### config.mk
export PLATFORM = asap7
export DESIGN_NAME = duel_round_arbiter
export DESIGN_NICKNAME = d
export VERILOG_FILES = /design/src/rtl/duel_round_arbiter.sv
export SDC_FILE = /design/constraint.sdc
export NUM_CORES = 1
export LEC_CHECK = 0
export BUFFER_PORTS_ARGS = -buffer_cell BUFx2_ASAP7_75t_R
export CORE_MARGIN = 1
export CORE_UTILIZATION = 58
export CORNER = TC
export CTS_CLUSTER_SIZE = 14
export DETAILED_ROUTE_END_ITERATION = 7
export PLACE_DENSITY = 0.91
export REMOVE_ABC_BUFFERS = 1
export SYNTH_ARGS = -nofsm -noshare
export SYNTH_HDL_FRONTEND = slang
export SYNTH_SLANG_ARGS = --single-unit
export TNS_END_PERCENT = 50
### constraint.sdc
# times in ps, capacitances in fF
create_clock -name clk -period 296 [get_ports clk]
set_input_delay 29.6 -clock clk [delete_from_list [all_inputs] [get_ports clk]]
set_output_delay 29.6 -clock clk [all_outputs]
set_load 3 [all_outputs]
### src/rtl/duel_round_arbiter.sv
// Two-player reaction round controller: random hold-off, shared stimulus and ms counter,
// first-press arbitration with false-start/timeout detection, and per-match win tallies.
module duel_round_arbiter #(
  parameter int MAX_MS = 999,
  parameter int ROUNDS = 8
) (
  input  logic        clk,
  input  logic        rstn,
  input  logic        tick_1ms,
  input  logic        clear,
  input  logic        start_req,
  input  logic [15:0] delay_ms,
  input  logic        react_a,
  input  logic        react_b,
  output logic        busy,
  output logic        stim_on,
  output logic [9:0]  react_ms,
  output logic [2:0]  result,
  output logic        result_valid,
  output logic [3:0]  wins_a,
  output logic [3:0]  wins_b,
  output logic [3:0]  round_cnt,
  output logic        match_done
);

  typedef enum logic [2:0] {IDLE, ARMED, GO, RESULT, DONE} state_t;

  localparam logic [9:0] MAX_C    = 10'(MAX_MS);
  localparam logic [3:0] ROUNDS_C = 4'(ROUNDS);

  state_t      state_q, state_d;
  logic [15:0] hold_q, hold_d;
  logic [9:0]  ms_q, ms_d;
  logic [2:0]  res_q, res_d;
  logic        rv_q, rv_d;
  logic [3:0]  wa_q, wa_d, wb_q, wb_d, rc_q, rc_d;
  logic        busy_q, busy_d, stim_q, stim_d, done_q, done_d;
  logic        react_a_q, react_b_q;
  logic        press_a, press_b;
  logic        finish, win_a, win_b;

  function automatic logic [9:0] sat_inc(input logic [9:0] v);
    return (v >= MAX_C) ? MAX_C : v + 10'd1;
  endfunction

  // Rising-edge detect so a key held from earlier never counts as a new press.
  assign press_a = react_a & ~react_a_q;
  assign press_b = react_b & ~react_b_q;

  always_comb begin
    state_d = state_q;
    hold_d  = hold_q;
    ms_d    = ms_q;
    res_d   = res_q;
    rv_d    = 1'b0;
    wa_d    = wa_q;
    wb_d    = wb_q;
    rc_d    = rc_q;
    finish  = 1'b0;
    win_a   = 1'b0;
    win_b   = 1'b0;

    case (state_q)
      IDLE, RESULT: begin
        if (start_req && rc_q < ROUNDS_C) begin
          state_d = ARMED;
          hold_d  = (delay_ms == 16'd0) ? 16'd1 : delay_ms;
          ms_d    = 10'd0;
        end
      end
      ARMED: begin
        // A press beats a coinciding final tick: it is still a false start.
        if (press_a || press_b) begin
          finish = 1'b1;
          res_d  = (press_a && press_b) ? 3'd7 : (press_a ? 3'd5 : 3'd6);
          win_a  = press_b & ~press_a;
          win_b  = press_a & ~press_b;
        end else if (tick_1ms) begin
          if (hold_q <= 16'd1) state_d = GO;
          else                 hold_d  = hold_q - 16'd1;
        end
      end
      GO: begin
        if (press_a || press_b) begin
          finish = 1'b1;
          res_d  = (press_a && press_b) ? 3'd3 : (press_a ? 3'd1 : 3'd2);
          win_a  = press_a & ~press_b;
          win_b  = press_b & ~press_a;
        end else if (ms_q == MAX_C) begin
          finish = 1'b1;
          res_d  = 3'd4;
        end else if (tick_1ms) begin
          ms_d = sat_inc(ms_q);
        end
      end
      default: ;
    endcase

    if (finish) begin
      rv_d    = 1'b1;
      rc_d    = rc_q + 4'd1;
      wa_d    = wa_q + {3'd0, win_a};
      wb_d    = wb_q + {3'd0, win_b};
      state_d = (rc_q + 4'd1 == ROUNDS_C) ? DONE : RESULT;
    end

    if (clear) begin
      state_d = IDLE;
      rv_d    = 1'b0;
      ms_d    = 10'd0;
      res_d   = 3'd0;
      wa_d    = 4'd0;
      wb_d    = 4'd0;
      rc_d    = 4'd0;
    end

    busy_d = (state_d == ARMED) || (state_d == GO);
    stim_d = (state_d == GO);
    done_d = (state_d == DONE);
  end

  always_ff @(posedge clk) begin
    if (!rstn) begin
      state_q   <= IDLE;
      hold_q    <= 16'd0;
      ms_q      <= 10'd0;
      res_q     <= 3'd0;
      rv_q      <= 1'b0;
      wa_q      <= 4'd0;
      wb_q      <= 4'd0;
      rc_q      <= 4'd0;
      busy_q    <= 1'b0;
      stim_q    <= 1'b0;
      done_q    <= 1'b0;
      react_a_q <= 1'b0;
      react_b_q <= 1'b0;
    end else begin
      state_q   <= state_d;
      hold_q    <= hold_d;
      ms_q      <= ms_d;
      res_q     <= res_d;
      rv_q      <= rv_d;
      wa_q      <= wa_d;
      wb_q      <= wb_d;
      rc_q      <= rc_d;
      busy_q    <= busy_d;
      stim_q    <= stim_d;
      done_q    <= done_d;
      react_a_q <= react_a;
      react_b_q <= react_b;
    end
  end

  assign busy         = busy_q;
  assign stim_on      = stim_q;
  assign react_ms     = ms_q;
  assign result       = res_q;
  assign result_valid = rv_q;
  assign wins_a       = wa_q;
  assign wins_b       = wb_q;
  assign round_cnt    = rc_q;
  assign match_done   = done_q;

endmodule
==> results.ini, run 1 <==
[timing]
hold_slack_ps = 6.39
maxClockFrequency_mhz = 3420
hold_violations = 0
final.min_clock_period_ps = 293
tightest_slew_ps = 98.5
min_period_over_period = 0.989
setup_violations = 0
skew_ps = 5.77
rsz0062_at_grt = true
relSlewSlack = 0.692
setup_slack_ps = 3.26
drv_slew = 0

[grt]
grt_pass1_vias = 3319
grt_start_max_net_pins = 30
grt_pass1_wl_um = 1490
overflow = 0
grt_usage = 0.0934

[setup_path]
start_kind = register
arrival_ps = 338
r2r-end = react_ms[7]
cp.required_ps = 341
cp_max_fo = 9
regToRegSetupSlack_ps = 3
worstSetupEndpointType = register
rr_worst_depth = 5
path_class = reg2reg
reg2reg_from = react_ms[6]

[cts]
clock_sinks = 50
clkTransAtPathRegs_ps = 43
cts_root_buf = BUFx2
clk_latency_ps = 58
h-tree-depth = 2
cts_tree = done
numCtsBuffers = 5
ctsResizeCount = 0
clockBufferDepth = 2

[hold_path]
min_from = react_a
holdPathStages = 3
hold_path_end = react_a_q
hold_class = in2reg

[synth]
avgSynthCellArea_um2 = 0.125
netlist-cell-type-count = 39
ys_warn_count = 1
synth_cells = 366
synth_area_leader_cell = DFFHQNx1
netlist_top_cells_area = DFFHQNx1, AND2x2, OA21x2
ys_async_sr_fraction = 0
ys.flop_type = DFFHQNx1
yosysSeqAreaShare = 0.319
synth_top_area_share = 0.319
syn_area_um2 = 45.6
synth_seq_cells = 50

[floorplan]
die_w_um = 10.9
core-area_um2 = 76.0
row_count = 32
io_pins = 52
start_util = 0.600
die_area_um2 = 118
die_h_um = 10.9

[routing]
drt_pass1_iterations = 4
m2_length_um = 329
vias = 3635
vias_per_cell = 7.26
antenna_left = 0
routed_wl_um = 904
m3WireLength_um = 460
drc = 0
post_drt_wl_per_cell_um = 1.80
drt_iter0_markers = 122
dr_wl_m4_um = 95

[placement]
dp_slack_ps = 7.57
place_congestion = 0.575
hpwlAfterDp_um = 707
port_buffers = 51

[layout]
post-route-util = 0.695
finalNetCount = 460
syn_to_final_growth_pct = 15.8
antenna_cells = 0
drive_above_1_share = 0.410

[outcome]
status = completed

[power]
p_leak_uw = 0.0487
power.total_uw = 409
p_per_area_nw_per_um2 = 7730
peakVddDrop_uv = 2450

[job]
drv_cap = 0

[where the power goes]
group / leakage [uW] / total (uW) / internal (uW) / switching (uW)
Combinational: 0.0370 / 104 / 49.1 / 55.2
Sequential: 0.0111 / 218 / 210 / 8.08
Clock: 0.000554 / 86.1 / 24.9 / 61.2
Total: 0.0487 / 409 / 284 / 124
[layout by cell type, fill, tap and decap left out, drive strengths merged, types with 2 or more instances in the layout]
master  instances
AND2           34
AND3           18
AND4           19
AND5            6
AO21           10
AO211           2
AO22            3
AO32            7
AOI21           9
AOI211          3
AOI22           2
AOI221          4
BUF            86
DFFHQN         50
INV            48
NAND2          18
NOR2           11
NOR3            2
OA21           26
OA211          14
OA221           2
OA31            3
OAI21           9
OR3            22
OR4            14
OR5             4
XNOR2           5
[Yosys cell counts, drive strengths merged, types with 4 or more instances]
cell type / count
AND2: 34
AND3: 18
AND4: 19
AND5: 6
AO21: 10
AO32: 7
AOI21: 9
AOI221: 4
BUF: 16
DFFHQN: 50
INV: 47
NAND2: 18
NOR2: 11
OA21: 26
OA211: 14
OAI21: 9
OR3: 22
OR4: 14
OR5: 4
XNOR2: 5
[routing by layer]
layer  part of all wire  GRT usage
M2                 0.36      0.207
M4                 0.11     0.0301
M3                 0.51      0.194
M7                    0          0
M6                    0          0
M5                0.020     0.0208
[flip-flops by register name (all words and copies together), names as in the netlist]
register      flops
react_b_q         1
busy              1
match_done        1
wins_a            4
result            3
react_a_q         1
react_ms         10
hold_q           16
result_valid      1
wins_b            4
stim_on           1
state_q           3
round_cnt         4
[area by class of cell]
cell class / count / area (um2)
inverters: 47 / 2.07
well taps: 64 / 1.87
clock buffers: 6 / 0.481
multi-input cells: 253 / 27.6
repair buffers: 80 / 6.24
fillers: 374 / 23.2
flip-flops and latches: 50 / 14.6
clock inverters: 1 / 0.0729
[metrics by stage]
step	TNS (ps)	instance area [um2]	std cells
after CTS	0	52.7	499
after floorplan	-6.74	44.2	350
after global placement	0	51.8	487
after detailed placement	0	51.8	487
final	0	52.9	501
after global routing	-0.645	52.9	501
[critical path: stages (launching register included)]
cell	delay, ps
DFFHQNx1	68
OR5x1	54
OR4x1	66
NAND2x1	44
OR3x1	22
OA211x2	26
[worst max-delay path by stage]
stage                      startpoint          end  slack (ps)  cells after the start
after CTS                 react_ms[1]  react_ms[7]           4                      5
after floorplan            state_q[0]   match_done          -4                      5
after global placement    react_ms[1]  react_ms[5]          17                      5
after global routing      react_ms[8]  react_ms[7]        -0.6                      5
final                     react_ms[6]  react_ms[7]           3                      5
after detailed placement  react_ms[1]  react_ms[7]           8                      5
[kinds of logic (layout without fill, tap and decap cells)]
kind of cell    after synthesis  in the layout  synth area share
flops                        50             50             0.319
simple gates                148            148             0.309
buf+inv                      63            134            0.0767
fa+ha+maj                     1              1           0.00288
xor+xnor                      6              6            0.0211
compound gates               98             98             0.271
[what timing repair did]
item,CTS,global route
setup buffers,0,2
hold buffers,5,0
endpoints found under the setup margin,0,6
endpoints found under the hold margin,5,0
(Power assumes the default switching activity.)
==> inputs of run 2 (changes only) <==
CORE_ASPECT_RATIO = 1.4   (was unset)
==> results.ini, run 2 (synthesis gave the netlist of run 1 again) <==
[layout]
largest_register = hold_q  ; unchanged
fin_cells = 517  ; was 501
largest_register_ffs = 16  ; unchanged
drive_above_1_share = 0.415  ; was 0.410
post-route-util = 0.703  ; was 0.695
finalNetCount = 463  ; was 460
syn_to_final_growth_pct = 17.8  ; was 15.8%
antenna_cells = 0  ; unchanged
layout_common_cells = BUFx2, DFFHQNx1, INVx1  ; unchanged
final_common_cell = BUFx2  ; unchanged

[floorplan]
start_util = 0.597  ; was 0.600
core-area_um2 = 76.5  ; was 76.0 um2
die_area_um2 = 119  ; was 118 um2
die_h_um = 12.5  ; was 10.9 um
row_count = 38  ; was 32
io_pins = 52  ; unchanged
die_w_um = 9.50  ; was 10.9 um

[routing]
drt_pass1_iterations = 5  ; was 4
vias = 3680  ; was 3635
antenna_left = 0  ; unchanged
drt_iter0_markers = 84  ; was 122
vias_per_cell = 7.12  ; was 7.26
post_drt_wl_per_cell_um = 1.79  ; was 1.80 um
drc = 0  ; unchanged
routed_wl_um = 928  ; was 904 um

[timing]
relSlewSlack = 0.683  ; was 0.692
min_period_over_period = 0.975  ; was 0.989
setup_violations = 0  ; unchanged
skew_ps = 5.64  ; was 5.77 ps
setup_slack_ps = 7.28  ; was 3.26 ps
final.min_clock_period_ps = 289  ; was 293 ps
rsz0062_at_grt = true  ; unchanged
hold_violations = 0  ; unchanged
drv_slew = 0  ; unchanged
maxClockFrequency_mhz = 3460  ; was 3420 MHz
tightest_slew_ps = 101  ; was 98.5 ps

[placement]
placed_cells = 503  ; was 487
dp_slack_ps = 8.44  ; was 7.57 ps
port_buffers = 51  ; unchanged
hpwlAfterDp_um = 721  ; was 707 um
place_congestion = 0.584  ; was 0.575

[grt]
overflow = 0  ; unchanged
grt_usage = 0.0982  ; was 0.0934
grt_pass1_vias = 3455  ; was 3319
grt_start_max_net_pins = 30  ; unchanged
grt_pass1_wl_um = 1530  ; was 1490 um

[setup_path]
path_class = reg2reg  ; unchanged
cp.required_ps = 349  ; was 341 ps
critPathLaunch = react_ms[6]  ; unchanged
reg2reg_from = react_ms[6]  ; unchanged
start_kind = register  ; unchanged
worstSetupEndpointType = register  ; unchanged
cp_max_fo = 9  ; unchanged
arrival_ps = 341  ; was 338 ps

[outcome]
status = completed  ; unchanged

[power]
p_per_area_nw_per_um2 = 8150  ; was 7730 nW/um2
p_leak_uw = 0.0496  ; was 0.0487 uW
power.total_uw = 438  ; was 409 uW
peakVddDrop_uv = 2820  ; was 2450 uV

[cts]
ctsResizeCount = 0  ; unchanged
clockBufferDepth = 2  ; unchanged
clock_sinks = 50  ; unchanged
h-tree-depth = 2  ; unchanged
cts_tree = done  ; unchanged
clk_latency_ps = 59  ; was 58 ps
clkTransAtPathRegs_ps = 46  ; was 43 ps
numCtsBuffers = 5  ; unchanged
cts_root_buf = BUFx2  ; unchanged

[hold_path]
hold_class = in2reg  ; unchanged
min_from = react_a  ; unchanged

[job]
drv_cap = 0  ; unchanged

## run 2: per-layer routing
layer,wire (um),global-route usage
M2,309,0.187
M3,501,0.226
M4,87,0.0291
M5,30,0.0296
M6,0,0
M7,0,0
## run 2: repair_timing
action                                  4_1_cts  5_1_grt
hold buffers                                  5        0
endpoints found under the setup margin        0        5
setup buffers                                 0        1
endpoints found under the hold margin         5        0
## run 2: layout make-up
class / instances / area (um2)
clock buffers: 7 / 0.773
clock inverters: 1 / 0.0729
fillers: 351 / 22.7
inverters: 47 / 2.07
multi-input cells: 253 / 27.6
flip-flops and latches: 50 / 14.6
well taps: 76 / 2.22
repair buffers: 83 / 6.50
## run 2: power breakdown
part           internal (uW)  switching (uW)  leakage [uW]  total [uW]
Combinational           50.3            56.5        0.0375         107
Sequential               210            7.71        0.0111         218
Clock                   47.0            66.3       0.00103         113
## run 2: critical path: stages (launching register included)
cell,delay (ps)
DFFHQNx1,70
OR5x1,53
OR4x1,65
NAND2x1,45
OR3x1,23
OA211x2,26
## run 2: path summary, 6_finish.rpt
| check | endpoint | slack (ps) | cells after the start |
|---|---|---|---|
| max | react_ms[7] | 7 | 5 |
| min | react_a_q | 6 | 3 |
| max reg2reg | react_ms[7] | 7 | 5 |
| min reg2reg | react_ms[9] | 54 | 1 |
## run 2: through the flow
step / TNS, ps / hold slack [ps] / instance area (um2)
after global routing: -0.334 / 2.70 / 53.8
after floorplan: -6.74 / 35.6 / 44.2
after CTS: 0 / 4.96 / 53.7
final: 0 / 6.06 / 53.8
after global placement: 0 / 56.9 / 52.5
after detailed placement: 0 / 57.1 / 52.5
==> inputs of run 3 (changes only) <==
CORE_UTILIZATION = 29   (was 58)
PLACE_DENSITY = 0.51   (was 0.91)
==> results.ini, run 3 (synthesis gave the netlist of run 1 again) <==
[power]
p_per_area_nw_per_um2 = 8100  ; was 8150 nW/um2
power_frac_comb = 0.243  ; was 0.244
p_leak_uw = 0.0487  ; was 0.0496 uW
switching_share = 0.295  ; was 0.298
p_switching_uw = 130  ; was 131 uW
p_seq_frac = 0.497  ; about the same
intPower_uw = 310  ; was 307 uW
power_frac_clock = 0.260  ; was 0.259
peakVddDrop_uv = 2620  ; was 2820 uV

[setup_path]
rr_worst_depth = 5  ; unchanged
path_class = reg2reg  ; unchanged
cp_max_fo = 9  ; unchanged
arrival_ps = 338  ; was 341 ps
cp.required_ps = 343  ; was 349 ps
reg2reg_from = react_ms[5]  ; was react_ms[6]
r2r-end = react_ms[1]  ; was react_ms[7]
worstSetupEndpointType = register  ; unchanged
regToRegSetupSlack_ps = 6  ; was 7 ps
start_kind = register  ; unchanged

[grt]
overflow = 0  ; unchanged
grt_pass1_vias = 3542  ; was 3455
grt_usage = 0.0600  ; was 0.0982
grt_pass1_wl_um = 1670  ; was 1530 um
grt_start_max_net_pins = 30  ; unchanged

[floorplan]
die_area_um2 = 212  ; was 119 um2
io_pins = 52  ; unchanged
row_count = 54  ; was 38
start_util = 0.297  ; was 0.597
die_w_um = 12.6  ; was 9.50 um
die_h_um = 16.8  ; was 12.5 um
core-area_um2 = 154  ; was 76.5 um2

[timing]
maxClockFrequency_mhz = 3450  ; was 3460 MHz
setup_violations = 0  ; unchanged
tns_ps = 0  ; unchanged
final.min_clock_period_ps = 290  ; was 289 ps
tightest_slew_ps = 113  ; was 101 ps
relSlewSlack = 0.646  ; was 0.683
hold_violations = 0  ; unchanged
drv_slew = 0  ; unchanged
skew_ps = 3.93  ; was 5.64 ps
min_period_over_period = 0.981  ; was 0.975
rsz0062_at_grt = false  ; was true

[cts]
clkTransAtPathRegs_ps = 28  ; was 46 ps
clockBufferDepth = 2  ; unchanged
clk_latency_ps = 59  ; about the same
clock_sinks = 50  ; unchanged
cts_root_buf = BUFx4  ; was BUFx2
h-tree-depth = 2  ; unchanged
cts_tree = done  ; unchanged
numCtsBuffers = 5  ; unchanged

[routing]
drt_iter0_markers = 90  ; was 84
vias = 3647  ; was 3680
drt_pass1_iterations = 3  ; was 5
vias_per_cell = 6.70  ; was 7.12
post_drt_wl_per_cell_um = 1.92  ; was 1.79 um
drc = 0  ; unchanged
antenna_left = 0  ; unchanged
routed_wl_um = 1050  ; was 928 um

[layout]
antenna_cells = 0  ; unchanged
syn_to_final_growth_pct = 19.0  ; was 17.8%
fin_cells = 544  ; was 517
drive_above_1_share = 0.413  ; was 0.415
finalNetCount = 458  ; was 463
largest_register_ffs = 16  ; unchanged
largest_register = hold_q  ; unchanged
final_common_cell = BUFx2  ; unchanged
layout_common_cells = BUFx2, DFFHQNx1, INVx1  ; unchanged

[placement]
placed_cells = 531  ; was 503
hpwlAfterDp_um = 807  ; was 721 um
port_buffers = 51  ; unchanged
place_congestion = 0.534  ; was 0.584

[hold_path]
hold_path_end = hold_q[2]  ; was react_a_q
hold_class = in2reg  ; unchanged
min_from = delay_ms[2]  ; was react_a
holdPathStages = 3  ; unchanged

[outcome]
status = completed  ; unchanged

[job]
drv_cap = 0  ; unchanged

-- run 3: cell count changes in the layout (fill, tap and decap cells not counted) --
cell / delta
OR4x1: -1
BUFx3: -4
AND4x2: +1
BUFx4f: +3
BUFx10: -2
BUFx4: +5
AND4x1: -1
INVx3: -1
OR4x2: +1
BUFx2: -6
-- run 3: what timing repair did --
| item | CTS | global route |
|---|---|---|
| resized for setup | 0 | 2 |
| hold buffers | 4 | 0 |
| setup buffers | 0 | 1 |
| hold endpoints to repair | 4 | 0 |
| setup endpoints to repair | 0 | 7 |
-- run 3: worst max-delay path, cell delays in order, from the launching register on --
cell and delay (ps):
DFFHQNx1 71, OR5x1 54, OR4x2 63, AOI21x1 37, OA21x2 33, OA21x2 20
-- run 3: metrics by stage --
stage	power, uW	hold slack, ps	util	setup WS (ps)	area (um2)
5_1_grt	455	0.846	0.354	0.312	54.3
3_3_place_gp	332	58.3	0.346	5.65	53.1
3_5_place_dp	332	58.1	0.346	1.45	53.1
6_report	440	2.04	0.354	5.73	54.3
4_1_cts	443	0.328	0.353	2.04	54.2
2_1_floorplan	303	35.6	-	-3.79	44.2
-- run 3: worst max path at each step --
stage | startpoint | endpoint | slack, ps | cells past startpoint
6_report | react_ms[5] | react_ms[1] | 6 | 5
5_1_grt | react_ms[5] | react_ms[1] | 0.3 | 5
4_1_cts | react_ms[5] | react_ms[1] | 2 | 5
3_5_place_dp | react_ms[5] | react_ms[1] | 1 | 5
3_3_place_gp | react_ms[5] | react_ms[2] | 6 | 5
2_1_floorplan | state_q[0] | match_done | -4 | 5
-- run 3: layout make-up --
class                   instances  area [um2]
multi-input cells             253        27.6
flip-flops and latches         50        14.6
fillers                       792        99.2
repair buffers                 78        6.08
clock buffers                   8       0.860
inverters                      47        2.07
well taps                     108        3.15
-- run 3: routing by layer --
layer | global-route usage | share of wire | wire (um) | up-vias
M4 | 0.0162 | 0.063 | 66 | 31
M5 | 0.0172 | 0.030 | 31 | 0
M1 | - | - | - | 1467
M2 | 0.122 | 0.37 | 392 | 1992
M7 | 0 | 0 | 0 | -
M3 | 0.134 | 0.53 | 556 | 157
M6 | 0 | 0 | 0 | 0
-- run 3: power groups by stage --
stage                     Clock, uW  Combinational (uW)  Sequential, uW
after floorplan                   0                73.6             229
after global placement            0                 105             227
after detailed placement          0                 105             227
after CTS                       118                 106             219
after global routing            124                 112             219
final                           114                 107             219
